--- src/rtl/accum_skew_pkg.sv ---
// Shared types and defaults for the accumulator-output deskew sequencer.
package accum_skew_pkg;

    localparam int DEFAULT_COUNT_WIDTH = 16;

    typedef enum logic [1:0] {
        IDLE,
        FILL,
        STREAM,
        DONE
    } skew_ctrl_state_t;

endpackage

--- src/rtl/accum_out_skew_ctrl_up_counter.sv ---
// Up counter with synchronous clear and increment enable; clear wins over increment.
module up_counter #(
    parameter int WIDTH = 8
) (
    input  logic             clk,
    input  logic             rst,
    input  logic             clr,
    input  logic             inc,
    output logic [WIDTH-1:0] count
);

    // NOTE: sequential state uses non-blocking assignments so every flop samples pre-edge values.
    always_ff @(posedge clk or posedge rst) begin
        if (rst) begin
            count <= '0;
        end else if (clr) begin
            count <= '0;
        end else if (inc) begin
            count <= count + WIDTH'(1);
        end
    end

endmodule

--- src/rtl/accum_out_skew_ctrl.sv ---
// Sequencer for the deskew FIFO bank: skew fill, valid/ready streaming of one tile,
// backpressure stall of the array and FIFO bank, and a completion pulse.
module accum_out_skew_ctrl
    import accum_skew_pkg::*;
#(
    parameter int ARRAY_HEIGHT = 4,
    parameter int COUNT_WIDTH  = DEFAULT_COUNT_WIDTH
) (
    input  logic                   clk,
    input  logic                   rst,
    input  logic                   start,
    input  logic [COUNT_WIDTH-1:0] num_vec,
    output logic                   fifo_en,
    output logic                   fifo_enq,
    output logic                   array_stall,
    output logic                   out_valid,
    input  logic                   out_ready,
    output logic                   out_last,
    output logic [COUNT_WIDTH-1:0] vec_idx,
    output logic                   busy,
    output logic                   done
);

    localparam int FILL_W    = (ARRAY_HEIGHT > 1) ? $clog2(ARRAY_HEIGHT) : 1;
    localparam int FILL_LAST = (ARRAY_HEIGHT > 1) ? ARRAY_HEIGHT - 2 : 0;

    skew_ctrl_state_t       state_q, state_d;
    logic [COUNT_WIDTH-1:0] num_vec_q;
    logic [FILL_W-1:0]      fill_cnt;
    logic                   start_ok;
    logic                   xfer;
    logic                   at_last;

    assign start_ok = (state_q == IDLE) && start;
    assign xfer     = out_valid && out_ready;
    assign at_last  = (vec_idx == num_vec_q - COUNT_WIDTH'(1));

    up_counter #(.WIDTH(FILL_W)) u_fill_cnt (
        .clk   (clk),
        .rst   (rst),
        .clr   (start_ok),
        .inc   (state_q == FILL),
        .count (fill_cnt)
    );

    up_counter #(.WIDTH(COUNT_WIDTH)) u_vec_idx (
        .clk   (clk),
        .rst   (rst),
        .clr   (start_ok),
        .inc   (xfer),
        .count (vec_idx)
    );

    // busy and done are registered from the next state so they line up with it.
    always_ff @(posedge clk or posedge rst) begin
        if (rst) begin
            state_q   <= IDLE;
            num_vec_q <= '0;
            busy      <= 1'b0;
            done      <= 1'b0;
        end else begin
            state_q <= state_d;
            busy    <= (state_d == FILL) || (state_d == STREAM);
            done    <= (state_d == DONE);
            if (start_ok) begin
                num_vec_q <= num_vec;
            end
        end
    end

    // NOTE: each combinational block assigns defaults first so no latch is inferred.
    always_comb begin
        state_d = state_q;
        case (state_q)
            IDLE: begin
                if (start) begin
                    if (num_vec == '0) begin
                        state_d = DONE;
                    end else if (ARRAY_HEIGHT == 1) begin
                        state_d = STREAM;
                    end else begin
                        state_d = FILL;
                    end
                end
            end
            FILL: begin
                if (fill_cnt == FILL_W'(FILL_LAST)) begin
                    state_d = STREAM;
                end
            end
            STREAM: begin
                if (xfer && at_last) begin
                    state_d = DONE;
                end
            end
            DONE:    state_d = IDLE;
            default: state_d = IDLE;
        endcase
    end

    // In STREAM the strobes follow out_ready directly so a stall freezes the bank the same cycle.
    always_comb begin
        fifo_en     = 1'b0;
        fifo_enq    = 1'b0;
        array_stall = 1'b0;
        out_valid   = 1'b0;
        out_last    = 1'b0;
        case (state_q)
            FILL: begin
                fifo_en  = 1'b1;
                fifo_enq = 1'b1;
            end
            STREAM: begin
                out_valid   = 1'b1;
                out_last    = at_last;
                fifo_en     = out_ready;
                fifo_enq    = out_ready;
                array_stall = !out_ready;
            end
            default: ;
        endcase
    end

endmodule

--- config.mk ---
export PLATFORM = ihp-sg13g2
export DESIGN_NAME = accum_out_skew_ctrl
export DESIGN_NICKNAME = d
export VERILOG_FILES = /design/src/rtl/accum_skew_pkg.sv /design/src/rtl/accum_out_skew_ctrl_up_counter.sv /design/src/rtl/accum_out_skew_ctrl.sv
export SDC_FILE = /design/constraint.sdc
export NUM_CORES = 1
export LEC_CHECK = 0
export BUFFER_PORTS_ARGS = -buffer_cell sg13g2_buf_4
export CORE_ASPECT_RATIO = 0.75
export CORE_MARGIN = 20
export CORE_UTILIZATION = 55
export CTS_BUF_LIST = sg13g2_buf_4 sg13g2_buf_8
export CTS_CLUSTER_SIZE = 6
export DETAILED_ROUTE_END_ITERATION = 16
export HOLD_SLACK_MARGIN = 0.02
export PLACE_DENSITY = 0.8
export SLEW_MARGIN = 20
export SYNTH_ARGS = -nofsm -noshare
export SYNTH_HDL_FRONTEND = slang
export SYNTH_HIERARCHICAL = 1
export SYNTH_SLANG_ARGS = --single-unit
--- constraint.sdc ---
create_clock -name clk -period 1.5 [get_ports clk]
set_input_delay 0.15 -clock clk [delete_from_list [all_inputs] [get_ports clk]]
set_output_delay 0.15 -clock clk [all_outputs]
set_load 0.01 [all_outputs]
==> results of run 1 <==
==> metal layers <==
layer,track usage [%],vias to the layer above
Metal5,0,-
Metal4,0,2
Metal3,11.1,41
Metal1,-,1086
Metal2,19.3,875
==> area by class of cell <==
type | count | area [µm²]
clock buffers | 9 | 131
clock inverters | 2 | 10.9
fillers | 333 | 1970
inverters | 14 | 76.2
multi-input cells | 188 | 2130
flip-flops and latches | 38 | 1870
repair buffers | 88 | 953
==> final timing paths <==
path / slack [ns] / cells past startpoint / to
max in group asynchronous: 0.90 / 4 / num_vec_q[12]
max: -0.13 / 6 / out_last
min: 0.1 / 3 / num_vec_q[1]
max reg2reg: 0 / 9 / done
min reg2reg: 0.33 / 1 / num_vec_q[15]
min in group asynchronous: 0.16 / 2 / u_fill_cnt/count[1]
==> placed cells by master (no fill, tap or decap) <==
master / count
nand3_1: 7
buf_1: 41
inv_1: 16
nor3_1: 6
xor2_1: 9
a21oi_2: 1
nor3_2: 2
a21o_1: 3
and4_1: 1
and3_1: 1
nand2_2: 2
or3_1: 8
or4_1: 2
or2_1: 3
dfrbpq_1: 35
nand2b_1: 3
nand2_1: 16
and4_2: 1
and2_2: 2
nor4_1: 7
mux2_2: 3
nor2_1: 18
buf_2: 5
buf_4: 51
dfrbpq_2: 3
a22oi_1: 2
mux2_1: 14
nand4_1: 18
a21oi_1: 6
xnor2_1: 14
nand3b_1: 2
nor4_2: 4
and2_1: 5
nor2b_1: 13
o21ai_1: 15
==> through the flow <==
stage	TNS [ns]	cell area [µm²]	hold slack, ns	utilization [%]	total power [µW]
6_report	-0.136	5170	0.0963	72.4	3490
5_1_grt	-0.324	5170	0.0865	72.4	3660
4_1_cts	-0.105	5100	0.0906	71.4	3460
3_5_place_dp	-0.00890	4870	0.318	68.2	2980
3_3_place_gp	0	4870	0.317	68.2	2950
2_1_floorplan	0	4100	0.246	-	2630
==> state kept, by name, indices dropped and copies added (netlist names) <==
register and flops:
state_q 2, u_fill_cnt/count 2, busy 1, u_vec_idx/count 16, num_vec_q 16, done 1
==> what timing repair did <==
action,CTS,global route
resized for setup,8,6
setup buffers,7,8
setup endpoints to repair,1,8
pin swaps,8,11
==> critical path: stages, from the launching register on <==
cell and delay (ns):
dfrbpq_2 0.19, nor4_2 0.21, nand3_1 0.19, xnor2_1 0.14
nand4_1 0.22, nor4_2 0.18, buf_4 0.13
==> power by group <==
group | switching, µW | internal, µW
registers | 136 | 1780
logic | 557 | 575
clock network | 220 | 224
total | 913 | 2570
==> cell families after synthesis <==
family	synth area share [%]
DFF	45.4
AOI/OAI and AO/OA	6.46
xor gates and xnor gates	8.15
buffers and inverters	3.63
and+or+nand+nor	28.7
muxes	7.66
==> flow_summary.ini, run 1 <==
[clock_tree]
cts_tree = done
cts_hold_buffers = 0
clock_sinks = 38
htreeDepth = 3
cts_root_buffer = buf_4
path_clk_slew_ns = 0.04
clock_latency_ns = 0.22
cts_buffers = 9
cts_buffer_depth = 2

[outcome]
failed_checks = negative setup slack
status = complete, but fails checks

[grt]
grt_overflow = 0
grt_pass1_vias = 2026
grt_first_pass_wirelength_um = 13000
track_usage_pct = 7.28
antenna_found_initial = 0
grt_max_degree = 9

[final_layout]
layout.nets = 359
area_delta_synth_final_pct = 26.1
drive_gt1_share_pct = 21.8
diodes = 0
final_cells = 339

[placement]
placed_cells = 314
gp_congestion = 0.516
post-place-ws_ns = -0.00890
dp_hpwl_um = 6340
port_buffers = 42

[die]
tapCellCount = 0
die_area_um2 = 16000
core-area_um2 = 7140
die_y_um = 115
rows = 19
io_pins = 43
start_util_pct = 57.4
die_w_um = 140

[synthesis]
yosys-top-cells-area = dfrbpq_1 (45%), mux2_1 (6.2%), xnor2_1 (5.0%), nand4_1 (4.8%), o21ai_1 (3.3%)
yosysTopAreaCellShare_pct = 45.4
yosysMostFrequentCell = dfrbpq_1
synth.largest_area_cell = dfrbpq_1
syn_nets = 267
ys_warn_count = 5
ys_ff_latch = 38
synth_ff_type = dfrbpq_1
seq_area_frac_synth_pct = 45.4
syn-cell-area_um2 = 4100
synth_cell_types = 32
synth_area_per_cell_um2 = 16.6
netlist_top_cells_count = dfrbpq_1 (38), nand4_1 (18), nor2_1 (18), nand2_1 (16), o21ai_1 (15)
synth_cells = 247

[routing]
wl_metal3_um = 3550
postRouteAntennaNets = 0
wl_metal4_um = 111
dr.pass1.iters = 4
top_layer = Metal5
drt_iter0_markers = 73
metal2Wirelength_um = 4440
viasPerCell = 5.91
routedWlPerCell_um = 23.9
drc = 0
wl_um = 8110
vias = 2004

[setup_path]
cp-end-kind = output port
path_max_fanout = 3
timing.critical_path.from = num_vec_q[2]
critPathLaunchType = flop
reg2reg_from = num_vec_q[2]
cp.arrival_ns = 1.48
cp.required_ns = 1.35
critPathKind = reg2out

[sta]
fin_worst_skew_ns = 0.00607
hold_violations = 0
relSlewSlack_pct = 90.7
fin_crit_ns = 1.63
slew_viol_final = 0
setup_slack_ns = -0.134
worst_pin_slew_ns = 0.233
timing.fmax_mhz = 612
period_share_pct = 109
rsz0062_at_grt = true
setup_viol = 2
drv_fanout = 0

[pwr]
power_density_nw_per_um2 = 675
ir_drop_mv = 5.64
power_leakage_uw = 0.157

[min_path]
hold_path.class = in2reg
hp-start = num_vec[1]

[job]
drv_cap = 0
(Power assumes the default switching activity.)
==> inputs of run 2 (changes only) <==
Settings changed: ABC_AREA from default to 1, CAP_MARGIN from default to 20, GPL_TIMING_DRIVEN from default to 0, PLACE_DENSITY 0.8 to 0.79.
==> run 2 against run 1 <==
- the run still ends with negative setup slack unresolved
- synthesized area is 1.9% higher
- routed wire length is 0.68% higher
- critical path depth is 6 higher
- cell area is 0.70% higher
- non-clock buffer count is 12 lower
- hold slack better by 0.014 ns
- power is 3.8% higher
- die area is 1.3% higher
==> flow_summary.ini, run 2 <==
[outcome]
status = complete, but fails checks
failed_checks = negative setup slack

[setup_path]
critPathSlowestCell = dfrbpq_2
crit_top_cell = nand4_1
worst_path_largest_cell_delay_ns = 0.19
reg2reg_setup_slack_ns = -0.32
crit_cells = 12
reg2reg_from = num_vec_q[1]
critPathLaunchType = flop
critPathKind = reg2out
cp_top_family = simple AND/OR/NAND/NOR gates
cp_num_buf_inv = 3
crit_end = out_last
timing.critical_path.from = num_vec_q[1]
cp-end-kind = output port
cp.required_ns = 1.35
rr_worst_depth = 19
r2r-end = busy
crit_chain = nor2_2, nand4_1, nor3_2, nand4_1, buf_4, nor3_2, nand4_1, buf_2, xnor2_1, nor2b_2, and3_1, buf_4
path_max_fanout = 4
cp.arrival_ns = 1.80

[grt]
grt_overflow = 0
grt_first_pass_wirelength_um = 13600
track_usage_pct = 7.35
grt_max_degree = 9
antenna_found_initial = 0
grt_pass1_vias = 2236

[synthesis]
synth_xor_xnor_area_share_pct = 4.52
synth_comb_area_leader = simple AND/OR/NAND/NOR gates
ys_ff_latch = 38
synth_compound_area_share_pct = 6.30
synth_area_per_cell_um2 = 13.4
yosysTopAreaCellShare_pct = 44.6
synth.largest_area_cell = dfrbpq_1
netlist_top_cells_count = nand2_1 (71), inv_1 (48), dfrbpq_1 (38), nor2_1 (24), nand3_1 (20)
yosys-top-cells-area = dfrbpq_1 (45%), nand2_1 (12%), inv_1 (6.3%), nand3_1 (4.3%), nor2_1 (4.2%)
synth_cell_types = 26
yosysMostFrequentCell = nand2_1
syn_nets = 331
syn-cell-area_um2 = 4170
synth_simple_gate_area_share_pct = 36.4
synth_mux_area_share_pct = 0
synth_cells = 311
synth_ff_type = dfrbpq_1
ys_warn_count = 5
seq_area_frac_synth_pct = 44.6

[sta]
relSlewSlack_pct = 90.3
tns_ns = -1.27
rsz0062_at_grt = true
timing.fmax_mhz = 513
fin_worst_skew_ns = 0.00703
fin_crit_ns = 1.95
setup_slack_ns = -0.448
hold-worst-slack_ns = 0.111
worst_pin_slew_ns = 0.243
setup_viol = 4
period_share_pct = 130
drv_fanout = 0
slew_viol_final = 0
hold_violations = 0

[final_layout]
fillers = 387
finalCoreUtilization_pct = 72.2
final_cell_mix = nand2_1 (68), inv_1 (54), buf_4 (53), dfrbpq_1 (34), buf_1 (27)
layout_commonest_cell = nand2_1
layout.nets = 412
seq_area_um2 = 1870
final_cells = 397
multi_input_area_um2 = 1990
diodes = 0
reg_top3 = num_vec_q: 16 flops, u_vec_idx/count: 16 flops
drive_gt1_share_pct = 23.9
area_delta_synth_final_pct = 24.7

[die]
start_util_pct = 57.9
die_w_um = 141
die_y_um = 115
die_area_um2 = 16200
core-area_um2 = 7200
rows = 19
tapCellCount = 0
io_pins = 43

[routing]
viasPerCell = 5.42
vias = 2153
drt_iter0_markers = 92
routedWlPerCell_um = 20.6
dr.pass1.iters = 4
wl_um = 8170
drc = 0
postRouteAntennaNets = 0

[pwr]
p_int_uw = 2550
p_switching_uw = 1070
power_density_nw_per_um2 = 696
power.share.clock_pct = 13.2
seq_power_share_pct = 53.8
ir_drop_mv = 13.9
power_leakage_uw = 0.151
power_frac_comb_pct = 32.9
swShare_pct = 29.5

[clock_tree]
clock_sinks = 38
cts_hold_buffers = 0
path_clk_slew_ns = 0.05
clock_latency_ns = 0.22
cts_tree = done
cts_root_buffer = buf_4
cts_buffer_depth = 2
htreeDepth = 3
cts_buffers = 9

[min_path]
hold_path.class = in2reg

[placement]
port_buffers = 42
post-place-ws_ns = -0.445
gp_congestion = 0.511
placed_cells = 363
dp_hpwl_um = 6440

[job]
drv_cap = 0
-- run 2: timing repair --
action / CTS / global route
setup endpoints to repair: 4 / 15
cloned: 0 / 0
resized for setup: 1 / 9
setup buffers: 15 / 5
pin swaps: 7 / 14
hold endpoints to repair: 0 / 0
-- run 2: layer usage --
layer / global-route usage, % / routed length (µm)
Metal3: 11.4 / 3570
Metal5: 0 / 0
Metal4: 0.0282 / 203
Metal2: 18.8 / 4390
-- run 2: tightest hold or removal path, stage by stage --
cell and delay [ns]:
buf_4 0.06, inv_1 0.04, o21ai_1 0.06
-- run 2: how the worst min path moves through the flow --
stage / from / end / cells after the start
2_1_floorplan: num_vec[11] / num_vec_q[11] / 2
3_3_place_gp: num_vec_q[15] / num_vec_q[15] / 2
3_5_place_dp: num_vec_q[15] / num_vec_q[15] / 2
4_1_cts: num_vec[6] / num_vec_q[6] / 3
5_1_grt: num_vec[7] / num_vec_q[7] / 3
6_report: num_vec[6] / num_vec_q[6] / 3
-- run 2: logic make-up after synthesis --
kind of cell           Yosys count
AND/OR/NAND/NOR                174
flip-flops                      38
XOR/XNOR                        13
buffers and inverters           57
AO/OA/AOI/OAI                   29
-- run 2: through the flow --
step	power, µW	area, µm²
after floorplan	2730	4180
after global placement	3010	4790
after detailed placement	3100	4860
after CTS	3620	5160
after global routing	3870	5200
final	3620	5200
-- run 2: power by group through the flow --
stage | registers [µW] | logic [µW] | clock network [µW]
6_report | 1950 | 1190 | 480
5_1_grt | 1980 | 1350 | 537
4_1_cts | 1950 | 1180 | 489
3_5_place_dp | 1970 | 1130 | 0
3_3_place_gp | 1960 | 1050 | 0
2_1_floorplan | 1930 | 806 | 0
-- run 2: layout make-up --
| type | instances | area share, % |
|---|---|---|
| clock inverter | 7 | 0.732 |
| multi-input combinational | 216 | 38.2 |
| sequential | 38 | 35.9 |
| timing repair buffer | 70 | 16.1 |
| inverter | 51 | 5.75 |
| clock buffer | 9 | 2.51 |
| buffer | 6 | 0.837 |
==> inputs of run 3 (changes only) <==
Clock period 1.5 ns to 2.25 ns, I/O delays scaled along.
==> run 3 against run 2 <==
- the run now ends clean
- combinational power down 35%
- utilization decreased by 2.1 points
- clock power shrank 37%
- hold slack better by 0.069 ns
- clock skew fell by 0.0045 ns
- count of clock-buffer cells in the layout stayed put
- first-iteration DRC count decreased by 7.6%
- register-to-register slack better by 0.64 ns
- via count shrank 2.3%
- cell area decreased by 2.9%
- critical path type unchanged
- largest power group unchanged
==> flow_summary.ini, run 3 (synthesis results as in run 2) <==
[min_path]
hp-start = num_vec[11]
hold_path.class = in2reg
hold_depth = 3
min_to = num_vec_q[11]

[die]
core-area_um2 = 7200
io_pins = 43
start_util_pct = 57.9
tapCellCount = 0
die_y_um = 115
die_w_um = 141
rows = 19
die_area_um2 = 16200

[grt]
grt_max_degree = 9
grt_overflow = 0
track_usage_pct = 7.10
grt_first_pass_wirelength_um = 13100
grt_pass1_vias = 2103
antenna_found_initial = 0

[clock_tree]
cts_buffer_depth = 2
htreeDepth = 3
clock_sinks = 38
cts_hold_buffers = 0
path_clk_slew_ns = 0.04
cts_root_buffer = buf_4
cts_buffers = 9
clock_latency_ns = 0.23
cts_tree = done

[final_layout]
layout_commonest_cell = nand2_1
drive_gt1_share_pct = 22.1
layout.nets = 400
final_cell_mix = nand2_1 (71), buf_4 (52), inv_1 (50), dfrbpq_1 (36), nor2_1 (24)
area_delta_synth_final_pct = 21.1
fillers = 366
diodes = 0
reg_top3 = num_vec_q: 16 flops, u_vec_idx/count: 16 flops

[pwr]
power_leakage_uw = 0.162
ir_drop_mv = 4.84
power_density_nw_per_um2 = 470
power.total_uw = 2380

[sta]
fin_crit_ns = 2.17
fin_worst_skew_ns = 0.00252
relSlewSlack_pct = 90.2
drv_fanout = 0
slew_viol_final = 0
setup_viol = 0
period_share_pct = 96.2
hold_violations = 0
timing.fmax_mhz = 462
setup_slack_ns = 0.0846
worst_pin_slew_ns = 0.245

[placement]
post-place-ws_ns = 0.332
port_buffers = 42
dp_hpwl_um = 6370
gp_congestion = 0.509

[setup_path]
critPathKind = reg2out
rr_worst_depth = 14
cp.arrival_ns = 1.94
cp.required_ns = 2.03
path_max_fanout = 4
reg2reg_setup_slack_ns = 0.32
reg2reg_from = num_vec_q[1]
cp-end-kind = output port
critPathLaunchType = flop
r2r-end = busy

[routing]
wl_metal4_um = 169
viasPerCell = 5.53
routedWlPerCell_um = 21.2
dr.pass1.iters = 4
drt_iter0_markers = 85
vias = 2103
postRouteAntennaNets = 0
metal2Wirelength_um = 4380
wl_metal3_um = 3500
wl_um = 8050
drc = 0

[job]
drv_cap = 0

[outcome]
status = finished clean
-- run 3: cell count changes in the layout (fill, tap and decap cells not counted), moves of 2 or more --
cell	change
inv_1	-4
dfrbpq_1	+2
nand2_1	+3
dfrbpq_2	-2
buf_2	-3
buf_1	-8
nand2_2	-3
-- run 3: stage by stage --
| stage | hold WS (ns) | utilization [%] | std cells | cell area (µm²) | setup TNS (ns) |
|---|---|---|---|---|---|
| 5_1_grt | 0.165 | 70.2 | 380 | 5050 | -0.0867 |
| 4_1_cts | 0.173 | 69.4 | 374 | 5000 | 0 |
| 2_1_floorplan | 0.278 | - | 311 | 4170 | 0 |
| 3_3_place_gp | 0.303 | 66.4 | 353 | 4780 | 0 |
| 3_5_place_dp | 0.299 | 67.4 | 363 | 4860 | 0 |
| 6_report | 0.179 | 70.2 | 380 | 5050 | 0 |
-- run 3: cell type report --
type / count / area (µm²) / area share [%]
multi-input combinational: 216 / 1970 / 39.0
sequential: 38 / 1870 / 36.9
timing repair buffer: 58 / 737 / 14.6
inverter: 51 / 298 / 5.89
clock buffer: 9 / 131 / 2.58
buffer: 6 / 43.5 / 0.861
clock inverter: 2 / 10.9 / 0.215
-- run 3: what timing repair did --
action                                  4_1_cts  5_1_grt
resized for setup                             0        2
setup buffers                                 0        6
endpoints found under the setup margin        0        1
-- run 3: worst max-delay path by stage --
stage,startpoint,endpoint,depth (start not counted)
finish,num_vec_q[1],out_last,12
global route,num_vec_q[1],out_last,12
floorplan,num_vec_q[0],busy,12
detailed placement,num_vec_q[0],out_last,10
global placement,num_vec_q[0],out_last,10
CTS,num_vec_q[0],out_last,10
-- run 3: layer usage --
layer	up-vias	GRT usage, %	part of all wire (%)
Metal1	1153	-	-
Metal2	915	17.8	54
Metal3	35	11.3	44
Metal4	0	0.0565	2.1
Metal5	-	0	0
-- run 3: worst max-delay path: stages, from the launching register on --
cell and delay [ns]:
dfrbpq_2 0.21, nor2_2 0.10, nand4_1 0.19, nor3_2 0.16, nand4_1 0.15, buf_2 0.13, nor3_2 0.10, nand4_1 0.14
buf_2 0.12, xnor2_1 0.07, nor2b_2 0.12, and3_1 0.13, buf_4 0.09
-- run 3: power breakdown --
| part | switching [µW] | total [µW] | internal, µW |
|---|---|---|---|
| Clock | 152 | 301 | 149 |
| Sequential | 124 | 1310 | 1180 |
| Combinational | 424 | 770 | 346 |
| Total | 699 | 2380 | 1680 |
